**config.mk**
```make
export PLATFORM = asap7
export DESIGN_NAME = snake_motion
export DESIGN_NICKNAME = d
export VERILOG_FILES = /design/src/rtl/snake_pkg.sv /design/src/rtl/snake_step_timer.sv /design/src/rtl/snake_motion.sv
export SDC_FILE = /design/constraint.sdc
export NUM_CORES = 1
export LEC_CHECK = 0
export ABC_CLOCK_PERIOD_IN_PS = 600
export BUFFER_PORTS_ARGS = -buffer_cell BUFx2_ASAP7_75t_R
export CAP_MARGIN = 0
export CORE_UTILIZATION = 58
export CORNER = TC
export DETAILED_ROUTE_END_ITERATION = 12
export GPL_TIMING_DRIVEN = 0
export PLACE_DENSITY_LB_ADDON = 0.08
export SLEW_MARGIN = 20
export SYNTH_ARGS = -nofsm -noshare
export SYNTH_HDL_FRONTEND = slang
export SYNTH_HIERARCHICAL = 1
export SYNTH_MINIMUM_KEEP_SIZE = 0
export SYNTH_SLANG_ARGS = --single-unit
```
**constraint.sdc**
```tcl
# times in ps, capacitances in fF
create_clock -name clk -period 600 [get_ports clk]
set_input_delay 30 -clock clk [delete_from_list [all_inputs] [get_ports clk]]
set_output_delay 30 -clock clk [all_outputs]
set_load 2 [all_outputs]
```
**src/rtl/snake_pkg.sv**
```systemverilog
// Shared definitions for the snake game: direction and FSM encodings, start-up
// coordinates and the segment half-size used by the renderer.
package snake_pkg;

    typedef enum logic [1:0] {
        DirUp    = 2'd0,
        DirDown  = 2'd1,
        DirLeft  = 2'd2,
        DirRight = 2'd3
    } dir_t;

    typedef logic [1:0] state_t;

    localparam state_t StIdle = 2'd0;
    localparam state_t StRun  = 2'd1;
    localparam state_t StOver = 2'd2;

    localparam logic [9:0] InitX [4] = '{10'd320, 10'd310, 10'd300, 10'd290};
    localparam logic [9:0] InitY [4] = '{10'd240, 10'd240, 10'd240, 10'd240};

    localparam int unsigned SegHalf = 5;

    function automatic logic is_opposite(input dir_t a, input dir_t b);
        return ((a == DirUp)   && (b == DirDown))  || ((a == DirDown)  && (b == DirUp)) ||
               ((a == DirLeft) && (b == DirRight)) || ((a == DirRight) && (b == DirLeft));
    endfunction

endpackage

```
**src/rtl/snake_step_timer.sv**
```systemverilog
// Counts frame ticks while enabled and strobes once every STEP_FRAMES ticks.
module snake_step_timer #(
    parameter int STEP_FRAMES = 8
) (
    input  logic clk_i,
    input  logic rst_i,
    input  logic en_i,
    input  logic frame_tick_i,
    output logic strobe_o
);

    localparam int CntW = (STEP_FRAMES > 1) ? $clog2(STEP_FRAMES) : 1;

    logic [CntW-1:0] cnt_q, cnt_d;
    logic            wrap;

    always_comb begin
        wrap     = (cnt_q == CntW'(STEP_FRAMES - 1));
        strobe_o = en_i && frame_tick_i && wrap;
        cnt_d    = cnt_q;
        if (!en_i) begin
            cnt_d = '0;
        end else if (frame_tick_i) begin
            cnt_d = wrap ? '0 : cnt_q + 1'b1;
        end
    end

    always_ff @(posedge clk_i) begin
        if (rst_i) begin
            cnt_q <= '0;
        end else begin
            cnt_q <= cnt_d;
        end
    end

endmodule

```
**src/rtl/snake_motion.sv**
```systemverilog
// Snake head/body motion: button decode, IDLE/RUN/OVER control and the
// four-segment position shift register.
module snake_motion
    import snake_pkg::*;
#(
    parameter int STEP_FRAMES = 8,
    parameter int STEP_PX     = 10,
    parameter int X_MIN       = 5,
    parameter int X_MAX       = 634,
    parameter int Y_MIN       = 5,
    parameter int Y_MAX       = 474
) (
    input  logic       clk,
    input  logic       rst,
    input  logic       frame_tick,
    input  logic       btn_up,
    input  logic       btn_down,
    input  logic       btn_left,
    input  logic       btn_right,
    output logic [9:0] snake_x1,
    output logic [9:0] snake_y1,
    output logic [9:0] snake_x2,
    output logic [9:0] snake_y2,
    output logic [9:0] snake_x3,
    output logic [9:0] snake_y3,
    output logic [9:0] snake_x4,
    output logic [9:0] snake_y4,
    output logic       black,
    output logic       step
);

    state_t     state_q, state_d;
    dir_t       dir_q, dir_d, pend_q, pend_d, btn_dir, move_dir;
    logic [3:0] btn_q, btns;
    logic [9:0] x_q [4];
    logic [9:0] x_d [4];
    logic [9:0] y_q [4];
    logic [9:0] y_d [4];
    logic       step_q, step_d, black_q, black_d;
    logic       btn_any, btn_rise, move_strobe, move_ok;
    int         nx, ny;

    snake_step_timer #(
        .STEP_FRAMES(STEP_FRAMES)
    ) u_timer (
        .clk_i       (clk),
        .rst_i       (rst),
        .en_i        (state_q == StRun),
        .frame_tick_i(frame_tick),
        .strobe_o    (move_strobe)
    );

    always_comb begin
        btns     = {btn_up, btn_down, btn_left, btn_right};
        btn_any  = |btns;
        btn_rise = |(btns & ~btn_q);
        if (btn_up)        btn_dir = DirUp;
        else if (btn_down) btn_dir = DirDown;
        else if (btn_left) btn_dir = DirLeft;
        else               btn_dir = DirRight;

        move_dir = is_opposite(pend_q, dir_q) ? dir_q : pend_q;
        // Signed arithmetic so a head near the low edge cannot wrap to a huge coordinate.
        nx = int'(x_q[0]);
        ny = int'(y_q[0]);
        unique case (move_dir)
            DirUp:    ny = ny - STEP_PX;
            DirDown:  ny = ny + STEP_PX;
            DirLeft:  nx = nx - STEP_PX;
            DirRight: nx = nx + STEP_PX;
        endcase
        move_ok = (nx >= X_MIN) && (nx <= X_MAX) && (ny >= Y_MIN) && (ny <= Y_MAX);

        state_d = state_q;
        dir_d   = dir_q;
        pend_d  = btn_any ? btn_dir : pend_q;
        x_d     = x_q;
        y_d     = y_q;
        step_d  = 1'b0;

        case (state_q)
            StIdle: begin
                if (btn_any) begin
                    state_d = StRun;
                    if (!is_opposite(btn_dir, dir_q)) dir_d = btn_dir;
                end
            end
            StRun: begin
                if (move_strobe) begin
                    if (move_ok) begin
                        x_d    = '{10'(nx), x_q[0], x_q[1], x_q[2]};
                        y_d    = '{10'(ny), y_q[0], y_q[1], y_q[2]};
                        step_d = 1'b1;
                        dir_d  = move_dir;
                    end else begin
                        state_d = StOver;
                    end
                end
            end
            StOver: begin
                // Restart facing right so the first move never runs into the body.
                if (btn_rise) begin
                    state_d = StIdle;
                    x_d     = InitX;
                    y_d     = InitY;
                    dir_d   = DirRight;
                    pend_d  = DirRight;
                end
            end
            default: state_d = StIdle;
        endcase

        black_d = (state_d == StOver);
    end

    always_ff @(posedge clk) begin
        if (rst) begin
            state_q <= StIdle;
            dir_q   <= DirRight;
            pend_q  <= DirRight;
            btn_q   <= '0;
            x_q     <= InitX;
            y_q     <= InitY;
            step_q  <= 1'b0;
            black_q <= 1'b0;
        end else begin
            state_q <= state_d;
            dir_q   <= dir_d;
            pend_q  <= pend_d;
            btn_q   <= btns;
            x_q     <= x_d;
            y_q     <= y_d;
            step_q  <= step_d;
            black_q <= black_d;
        end
    end

    assign snake_x1 = x_q[0];
    assign snake_y1 = y_q[0];
    assign snake_x2 = x_q[1];
    assign snake_y2 = y_q[1];
    assign snake_x3 = x_q[2];
    assign snake_y3 = y_q[2];
    assign snake_x4 = x_q[3];
    assign snake_y4 = y_q[3];
    assign black    = black_q;
    assign step     = step_q;

endmodule

```
### Word-level counts from Yosys, hierarchy flattened

Index checks and enable logic that the tools add are counted.

* input bits: 7
* word-level logic and storage cells: 111
* flip-flop bits (word level): 95
* output and inout port bits: 82

* eq/ne operators: 21
* $lt $le $gt $ge: 4
* bitwise gates (word level): 4
* muxes and demuxes: 30
* reduce and logical (&&, ||, !) cells: 32
* $add $sub $neg: 5

Operators by type and width (count)
* $mux W40: 6
* $pmux W40 S2: 2
* $pmux W32 S2: 2
* $ge A32 B4 Y1 const B: 2
* $le A32 B10 Y1 const B: 1
* $le A32 B11 Y1 const B: 1
* $mux W2: 15
* $add A10 B4 Y11 const B: 2
* $sub A10 B4 Y11 const B: 2
* $eq A2 B2 Y1 const B: 10
* $logic_and A1 B1 Y1: 13
* $pmux W2 S3: 2
* $eq A2 B1 Y1 const B: 5
* $logic_not A2 Y1: 5
* $ne A2 B2 Y1 const B: 5
* $reduce_or A4 Y1: 2
* $logic_or A1 B1 Y1: 6
* $reduce_and A6 Y1: 1
* $and A4 B4 Y4: 1
* $not A4 Y4: 1
* $reduce_and A4 Y1: 1
* $add A3 B1 Y3 const B: 1
* $eq A3 B3 Y1 const B: 1
* $mux W3: 1
* other kinds (6): 8

### Logic depth before layout (Yosys ltp)

Gate-level depths: netlist of the first run.

* depth after elaboration: 16
* mapped depth: 13
* mapped depth without buffers: 10

### Modules after synthesis

The synthesis of the first run kept the hierarchy.

By module, submodules not included
* snake_motion: seq. area each 24.203 µm², instances 1, area each 76.807 µm², cells each 662
* snake_step_timer: seq. area each 0.875 µm², instances 1, area each 2.289 µm², cells each 18

### Least setup slack after synthesis of the first run

Ideal clock, no wire load.

* path kind: flip-flop to flip-flop
* start: register x_q (netlist bit snake_x1[1])
* end: register x_q (netlist bit snake_x1[2])
* data required time: 578.5 ps
* slack: 155.5 ps
* setup time: 21.5 ps
* clock period less this slack: 444.5 ps
* cell stages (with the launch flop): 13
* data arrival time: 422.9 ps
* path through: DFFHQNx1 BUFx4f AO21x1 AND4x1 AND5x2 OR3x2 AOI221x1 AO22x1 OR5x1 BUFx6f BUFx6f OR3x1 AOI21x1

* longest elaborated chain between the ends: 8
* elaborated cells between the ends (all ways): 13
* classes of those cells: add/sub: 2; order compare: 2; eq/ne: 1; mux: 4; reduce/logical: 4

Ends and longest elaborated chain
* start, declared: RTL line snake_motion.sv:35 `logic [9:0] x_q [4];`
* start signal, assigned: RTL line snake_motion.sv:122 `x_q <= InitX;`
* $add A10 B4 Y11 / $sub A10 B4 Y11 (equally long branches): RTL line snake_motion.sv:70, snake_motion.sv:69
* $pmux W32 S2 *: RTL line snake_motion.sv:66 `unique case (move_dir)`
* $ge A32 B4 Y1 / $le A32 B11 Y1 (equally long branches): RTL line snake_motion.sv:72 `move_ok = (nx >= X_MIN) && (nx <= X_MAX) && (ny >= Y_MIN) && (ny <= Y_MAX);`
* $logic_and A1 B1 Y1 (3 in a row): RTL line snake_motion.sv:72
* $ne A2 B2 Y1 (no source line)
* $reduce_and A4 Y1 (no source line)

Every way passes the cells marked *; elsewhere a longest branch is shown, timed or not. The select of a mux whose other input is x is not followed.
A chain may end at the register's enable or synchronous reset.

### Worst setup path in the final report of the first run

* start: register pend_q[1]
* end: register x_q (netlist bit snake_x1[2])

* longest elaborated chain between the ends: 14
* elaborated cells between the ends (all ways): 30
* classes of those cells: order compare: 4; eq/ne: 7; mux: 6; reduce/logical: 13

Ends and longest elaborated chain
* start, declared: RTL line snake_motion.sv:33 `dir_t dir_q, dir_d, pend_q, pend_d, btn_dir, move_dir;`
* start signal, assigned: RTL line snake_motion.sv:120 `pend_q <= DirRight;`
* start signal, assigned: RTL line snake_motion.sv:129 `pend_q <= pend_d;`
* $eq A2 B1 Y1 / $logic_not A2 Y1 (equally long branches): RTL line snake_pkg.sv:24 `return ((a == DirUp) && (b == DirDown)) || ((a == DirDown) && (b == DirUp)) ||`
* $logic_and A1 B1 Y1: RTL line snake_pkg.sv:24
* $logic_or A1 B1 Y1 (2 in a row): RTL line snake_pkg.sv:24
* $logic_or A1 B1 Y1: RTL line snake_pkg.sv:25 `((a == DirLeft) && (b == DirRight)) || ((a == DirRight) && (b == DirLeft));`
* $mux W2 *: RTL line snake_motion.sv:62 `move_dir = is_opposite(pend_q, dir_q) ? dir_q : pend_q;`
* $eq A2 B2 Y1: RTL line snake_motion.sv:66
* $pmux W32 S2: RTL line snake_motion.sv:66
* $ge A32 B4 Y1 / $le A32 B11 Y1 (equally long branches): RTL line snake_motion.sv:72
* $logic_and A1 B1 Y1 (3 in a row): RTL line snake_motion.sv:72
* $ne A2 B2 Y1 (no source line)
* $reduce_and A4 Y1 (no source line)

Marked as above.

==> run metrics, run 1 <==
Total GRT Usage 0.124; vias per std cell 7.61; DRT iter0 DRCs roughly 170; cell-internal power about 0.24 mW; post-synthesis cell area around 79 µm²; P_leak just over 90 nW; proportion of layout cells with a drive suffix above 1 0.352; vias in the first global route 5921; DRT Pass-1 Iters 4; area of the multi-input gates between 40 and 50 µm²; pre-CTS setup slack between 100 and 150 ps; final WL between 1500 and 2000 µm; CTS tree built; grt ovf 0; die width ~14 µm; RSZ-0062 raised after global routing no; sequential-to-total area share from yosys stat 0.317; Final HPWL DP 1430 µm; register area 25.1 µm²; pin count of the biggest net entering global routing 15; Psw about 0.087 mW; cell count of the worst hold path 3; Worst EP required 652 ps; Cell variety after synth 40; max-slew violations 0; Final min period 507 ps; DRT antenna net count 0; # IOs 89; fill count 761; CTS clk-pin slew, worst paths ~25 ps; Final Hold Fails 0; placer congestion estimate between 0.6 and 0.7; worst-case reg-to-reg path depth 13; power share of the sequential group 0.525; FMAX roughly 2000 MHz; post-layout util 0.683; critical path class flip-flop to flip-flop; Die Area 187 µm²; Ant. Diodes 0; largest area contributor in the netlist DFFHQNx1; Slew @ Worst Pin roughly 84 ps; Peak VDD IR between 1 and 1.5 mV; worst min path class input pin to flip-flop; Max FO, Critical Path 10; max cap viols 0; CTS root buffer BUFx4; PD cells 3610 nW/µm²; Starting Density 0.601; first-pass GRT wire length 2910 µm; CTS Buf Count 9; CP Data Arrival Time ~560 ps; Routed WL per cell between 2 and 2.5 µm; Core Rows between 40 and 50; clock sinks 86; H-tree levels 3; relative slew slack 0.737; area grow syn2layout 13.6%; Port Buffers 80; crit end category flip-flop; CP Launch Type flip-flop; clock buffer depth 2; Pwr Total roughly 0.32 mW; Final Cycle Share 0.844; top cells by area, synth DFFHQNx1 32%, AND3x1 9.5%, OR3x1 8.3%, OA21x2 5.8%, BUFx2 5.0%; outcome finished clean; YS warnings 33; synthesized flop and latch total 86; via count about 6600; detailed-route DRC error count 0; final worst slack about 93 ps; Sw Ratio 0.267; Final Setup Violations 0; synthesized area per cell approximately 0.12 µm²; share of the synthesized area in the top cell type 0.317; clock skew about 4.5 ps; clock share of power 0.343; core area between 100 and 150 µm²; die height about 14 µm; setup TNS 0 ps; Post-Synthesis Cells 680; Clock Latency Late Sink approximately 66 ps; Final #Nets 790; combinational group share of total power 0.132
## cells in the mapped netlist
cell type and number:
AO221x1 5, OR3x2 1, AND4x1 11, OAI21x1 13, AO211x2 7, AND2x2 20, AOI22x1 1, AND5x2 1
AND3x1 86, NAND2x1 22, INVx3 1, DFFHQNx1 86, BUFx2 54, TIELOx1 1, OR2x2 5, OA211x2 11
OA21x2 45, AND3x2 2, AO31x2 1, BUFx6f 3, NOR2x1 6, XOR2x2 1, BUFx4f 1, OR5x1 4
NOR3x1 2, AND5x1 6, BUFx3 5, AO32x1 3, AOI211x1 4, AOI221x1 2, NAND3x1 4, XNOR2x2 14
OR4x1 21, INVx1 90, OA33x2 1, INVx2 3, OR3x1 75, AO22x1 2, AOI21x1 17, AO21x1 43
## routing by layer
layer / vias up / wire length (µm) / global-route usage
M1: 2554 / - / -
M2: 3520 / 667 / 0.277
M3: 480 / 930 / 0.256
M4: 80 / 217 / 0.0337
M5: 2 / 70 / 0.0382
M6: 0 / 1 / 0
M7: - / 0 / 0
## power groups by stage
stage / combinational (mW) / sequential (mW) / clock, mW
2_1_floorplan: 0.0355 / 0.178 / 0
3_3_place_gp: 0.0410 / 0.178 / 0
3_5_place_dp: 0.0414 / 0.178 / 0
6_report: 0.0427 / 0.170 / 0.111
5_1_grt: 0.0440 / 0.170 / 0.117
4_1_cts: 0.0421 / 0.170 / 0.111
## worst max-delay path: stages (launching register included)
cell	delay (ps)
DFFHQNx1	70
BUFx2	43
INVx1	26
BUFx2	42
AND3x1	31
OA21x2	23
OAI21x1	15
AND4x1	34
AO22x1	33
OR5x1	68
BUFx6f	32
BUFx6f	24
OR3x1	32
AOI21x1	13
## worst paths after layout
| check | startpoint | end | slack (ps) |
|---|---|---|---|
| worst max-delay path | pend_q[1] | snake_x1[2] | 93 |
| worst min register to register | snake_y2[9] | snake_y2[9] | 60 |
| worst min-delay path | btn_right | btn_q[0] | 4 |
| worst max register to register | pend_q[1] | snake_x1[2] | 93 |
## cells by family (layout without fill, tap and decap cells)
logic type	count (synthesis)	count (layout)	synth area share
simple gates	266	266	0.312
buf+inv	157	258	0.115
compound gates	155	155	0.224
flops	86	86	0.317
xor+xnor	15	15	0.0304
other cells	1	8	0.000553
## flip-flops by register name, summed over array words and instances, names as in the netlist, 9 cells and up
| name | count |
|---|---|
| snake_x2 | 9 |
| snake_y2 | 9 |
| snake_x3 | 9 |
| snake_y3 | 9 |
| snake_x1 | 9 |
| snake_x4 | 9 |
| snake_y4 | 9 |
| snake_y1 | 9 |
## area by class of cell
class / count / share of cell area
sequential: 86 / 0.279
timing repair buffer: 85 / 0.0689
buffer: 63 / 0.0548
inverter: 94 / 0.0466
tie: 8 / 0.00389
tap: 84 / 0.0273
clock buffer: 13 / 0.0174
multi-input combinational: 436 / 0.499
clock inverter: 3 / 0.00308
## through the flow
| step | cell area [µm²] | hold WS, ps | std cells |
|---|---|---|---|
| 2_1_floorplan | 79.4 | 37.0 | 687 |
| 4_1_cts | 89.9 | 2.68 | 872 |
| 6_report | 89.9 | 3.97 | 872 |
| 3_5_place_dp | 87.7 | 60.0 | 851 |
| 5_1_grt | 89.9 | 0.737 | 872 |
| 3_3_place_gp | 87.7 | 59.4 | 851 |
## cells in the final DEF, fill, tap and decap left out, drive strengths merged, types with 3 or more instances in the layout
cell / instances
OA211: 11
OR5: 4
AND2: 20
NOR2: 6
AOI211: 4
NAND3: 4
OR3: 76
OR2: 5
DFFHQN: 86
OAI21: 13
AO21: 43
INV: 97
AO32: 3
AND5: 7
OA21: 45
NAND2: 22
OR4: 21
AND4: 11
XNOR2: 14
AND3: 88
BUF: 161
AO211: 7
AOI21: 17
AO221: 5
TIELO: 8
## what timing repair did
| action | CTS | global route |
|---|---|---|
| endpoints found under the hold margin | 5 | 0 |
| resized for setup | 0 | 0 |
| setup buffers | 0 | 0 |
| setup endpoints to repair | 0 | 0 |
| hold buffers | 5 | 0 |
Power figures use the tool's default switching activity.
==> run 2: changes to the inputs <==
ABC_CLOCK_PERIOD_IN_PS = 440   (was 600)
CORE_UTILIZATION = 53   (was 58)
clock period = 440 ps   (was 600 ps; I/O delays follow)
==> run metrics, run 2 (synthesis results as in run 1) <==
outcome finished, violations left; failing checks negative setup slack; core area 144 µm²; Pwr Total about 0.44 mW; max cap viols 0; post-route cell area around 97 µm²; Final Cycle Share 1.03; cell count of the worst hold path 4; pre-CTS setup slack -47.0 ps; P_leak roughly 110 nW; # IOs between 80 and 90; placer congestion estimate between 0.5 and 0.6; Final min period approximately 450 ps; Final Setup Violations 62; Peak VDD IR between 1.5 and 2 mV; vias per std cell ~7.5; Starting Density 0.548; DRT iter0 DRCs approximately 200; Max FO, Critical Path 5; die height approximately 14 µm; CTS root buffer BUFx4; most frequent cells in the layout 131 x BUFx2, 86 x DFFHQNx1, 84 x INVx1; PD cells between 4000 and 5000 nW/µm²; vias in the first global route ~6300; H-tree levels 3; Worst EP required 493 ps; CP Data Arrival Time around 510 ps; DRT antenna net count 0; max-slew violations 0; grt ovf 0; CTS clk-pin slew, worst paths around 29 ps; crit end category flip-flop; M3 wire length 985 µm; die width 14.2 µm; setup TNS -267 ps; relative slew slack 0.727; clock sinks 86; most common cell after layout, fill and taps aside BUFx2; Port Buffers 80; worst min path class input pin to flip-flop; placed instance area 87.8 µm²; pin count of the biggest net entering global routing 15; proportion of layout cells with a drive suffix above 1 0.411; critical path class flip-flop to flip-flop; area grow syn2layout 22.3%; Final HPWL DP 1460 µm; Final Hold Fails 0; worst-case reg-to-reg path depth 12; Total GRT Usage 0.122; Slew @ Worst Pin slightly below 90 ps; final worst slack -13.9 ps; wire length on M2 709 µm; Core Rows between 40 and 50; detailed-route DRC error count 0; first-pass GRT wire length just over 3000 µm; clock buffer depth 2; via count roughly 6900; clock skew between 5 and 6 ps; Die Area between 200 and 250 µm²; CTS tree built; RSZ-0062 raised after global routing yes; final WL 2010 µm; CTS Buf Count 9; FMAX 2200 MHz; CP Launch Type flip-flop; Final #Nets 826; Routed WL per cell roughly 2.2 µm; DRT Pass-1 Iters 4; Ant. Diodes 0; Hold Slack roughly 5.4 ps; M4 wire len approximately 230 µm; Clock Latency Late Sink 68 ps
-- run 2: path summary, 6_finish.rpt --
kind | slack [ps] | start | end
setup reg to reg | -14 | dir_q[1] | snake_y1[8]
hold reg to reg | 62 | snake_y2[9] | snake_y2[9]
setup / recovery | -14 | dir_q[1] | snake_y1[8]
hold / removal | 5 | rst | snake_x1[1]
-- run 2: cell type report --
class / count / area, µm²
fillers: 800 / 47.6
tie cells: 8 / 0.350
repair buffers: 123 / 10.3
plain buffers: 61 / 5.86
clock buffers: 12 / 1.31
clock inverters: 4 / 0.350
flip-flops and latches: 86 / 25.1
inverters: 94 / 4.30
well taps: 88 / 2.57
multi-input cells: 436 / 46.6
-- run 2: worst max-delay path: stages (launching register included) --
cell      delay, ps
DFFHQNx1         72
BUFx3            30
NAND2x2          14
OAI21x1          26
AND5x2           41
OR3x2            41
AND2x4           22
AND5x2           27
OR5x2            66
BUFx6f           29
BUFx12f          20
OR3x1            30
AOI21x1          13
-- run 2: routing by layer --
metal,vias to the layer above,share of wire,track usage
M1,2625,-,-
M2,3646,0.35,0.268
M3,501,0.49,0.251
M4,80,0.12,0.0313
M5,0,0.039,0.0441
M6,0,0,0
M7,-,0,0
-- run 2: power by group --
part,switching [mW],internal [mW]
combinational,0.0369,0.0313
sequential,0.00145,0.231
clock,0.0849,0.0575
total,0.123,0.320
-- run 2: metrics by stage --
step	std cells	utilization
after floorplan	687	-
after global placement	855	0.608
after detailed placement	855	0.608
after CTS	903	0.655
after global routing	912	0.670
final	912	0.670
-- run 2: timing repair --
item | in CTS | in global routing
setup endpoints to repair | 75 | 74
gates cloned | 1 | 1
hold buffers | 9 | 1
setup buffers | 23 | 8
gates resized for setup | 51 | 23
hold endpoints to repair | 7 | 1
pin swaps | 33 | 44
==> run 3: changes to the inputs <==
ABC_CLOCK_PERIOD_IN_PS = 572   (was 440)
CORE_UTILIZATION = 63   (was 53)
GPL_ROUTABILITY_DRIVEN = 0   (was default)
clock period = 572 ps   (was 440 ps; I/O delays follow)
==> run metrics, run 3 (synthesis results as in run 1) <==
H-tree levels 3; CP max stage delay around 70 ps; outcome finished clean; most frequent cells in the layout 145 x BUFx2, 90 x INVx1, 86 x AND3x1, 86 x DFFHQNx1, 75 x OR3x1; area grow syn2layout 13.3%; cell count of the worst hold path 3; CP Cell Sequence BUFx2 > INVx1 > BUFx2 > AND3x1 > OA21x2 > OAI21x1 > AND4x1 > AO22x1 > OR5x1 > BUFx6f > BUFx6f > OR3x1 > AOI21x1; Peak VDD IR approximately 2.8 mV; Total GRT Usage 0.128; worst hold endpoint btn_q[3]; Final Cycle Share 0.887; power share of the sequential group 0.554; cell-internal power between 0.2 and 0.25 mW; setup slack, reg-to-reg ~65 ps; core area around 120 µm²; clock share of power 0.306; CTS clk-pin slew, worst paths about 26 ps; Final HPWL DP about 1400 µm; relative slew slack 0.755; Slew @ Worst Pin around 78 ps; max-slew violations 0; first-pass GRT wire length slightly below 3000 µm; Sw Ratio 0.272; combinational group share of total power 0.139; CTS tree built; worst min path class input pin to flip-flop; register area 25.1 µm²; RR Startpoint pend_q[1]; proportion of layout cells with a drive suffix above 1 0.353; CP Data Arrival Time 559 ps; most common cell after layout, fill and taps aside BUFx2; Psw between 0.08 and 0.09 mW; CP max-delay cell DFFHQNx1; Core Rows just over 40; clock sinks between 80 and 90; P_leak around 90 nW; FF-to-FF End snake_x1[9]; Final Hold Fails 0; Post-CTS Hold Fix Bufs 5; clock skew 4.00 ps; die width around 13 µm; grt ovf 0; detailed-route DRC error count 0; Max FO, Critical Path 10; RSZ-0062 raised after global routing no; FMAX about 2000 MHz; # IOs slightly below 90; Clock Latency Late Sink 66 ps; Ant. Diodes 0; clock buffer depth 2; Final Setup Violations 0; fill count about 670; CP Launch Type flip-flop; crit end category flip-flop; critical path class flip-flop to flip-flop; CTS root buffer BUFx4; Worst EP required around 620 ps; vias in the first global route 6041; worst-case reg-to-reg path depth 13; Routed WL per cell 2.14 µm; DRT iter0 DRCs roughly 110; PD cells between 3000 and 4000 nW/µm²; Port Buffers 80; pin count of the biggest net entering global routing 14; area of the multi-input gates 44.9 µm²; vias per std cell 7.62; CTS Buf Count 9; Hold Crit Start btn_up; max cap viols 0; Die Area roughly 170 µm²; CP Launch Point pend_q[1]; post-layout util 0.724; die height approximately 13 µm; post-CTS setup buffer count 0; via count 6645; setup TNS 0 ps; DRT Pass-1 Iters 4; Final min period 507 ps; Starting Density 0.639; Post-CTS Resized 0; DRT antenna net count 0; Final #Nets ~800; final WL approximately 1900 µm
-- run 3: how the worst max path moves through the flow --
stage	end	slack (ps)
2_1_floorplan	snake_x1[2]	128
3_3_place_gp	snake_x1[2]	81
3_5_place_dp	snake_x1[2]	76
4_1_cts	snake_x1[2]	74
5_1_grt	snake_y1[5]	54
6_report	snake_x1[9]	65
-- run 3: through the flow --
| step | total power, mW | hold WS [ps] | cells | setup slack (ps) | area [µm²] |
|---|---|---|---|---|---|
| floorplan | 0.223 | 35.6 | 687 | 128 | 79.4 |
| global placement | 0.229 | 58.4 | 849 | 81.0 | 87.6 |
| detailed placement | 0.230 | 58.8 | 849 | 75.6 | 87.6 |
| CTS | 0.322 | 1.60 | 870 | 73.5 | 89.4 |
| global route | 0.330 | 2.41 | 872 | 53.7 | 89.6 |
| finish | 0.323 | 5.86 | 872 | 64.8 | 89.6 |
-- run 3: metal layers --
metal  wire length, µm  share of wire  track usage
M2                 617           0.33        0.282
M3                 916           0.49        0.263
M4                 254           0.14       0.0362
M5                  74          0.040       0.0436
M6                   2         0.0011            0
M7                   3         0.0016            0
-- run 3: cell type report --
class | count | area share
clock buffers | 13 | 0.0135
flip-flops and latches | 86 | 0.280
multi-input cells | 436 | 0.501
well taps | 82 | 0.0267
clock inverters | 3 | 0.00277
inverters | 94 | 0.0467
tie cells | 8 | 0.00391
repair buffers | 87 | 0.0708
plain buffers | 63 | 0.0550
-- run 3: critical path: cells and delay by family (launching register included) --
kind | cells | cell delay [ps]
and+or+nand+nor | 4 | 165
DFF | 1 | 70
buffers and inverters | 5 | 167
AOI/OAI and AO/OA | 4 | 84
-- run 3: power groups by stage --
| stage | clock (mW) | combinational (mW) | sequential (mW) |
|---|---|---|---|
| global placement | 0 | 0.0429 | 0.186 |
| CTS | 0.0987 | 0.0441 | 0.179 |
| floorplan | 0 | 0.0373 | 0.186 |
| global route | 0.104 | 0.0465 | 0.179 |
| finish | 0.0987 | 0.0450 | 0.179 |
| detailed placement | 0 | 0.0435 | 0.186 |
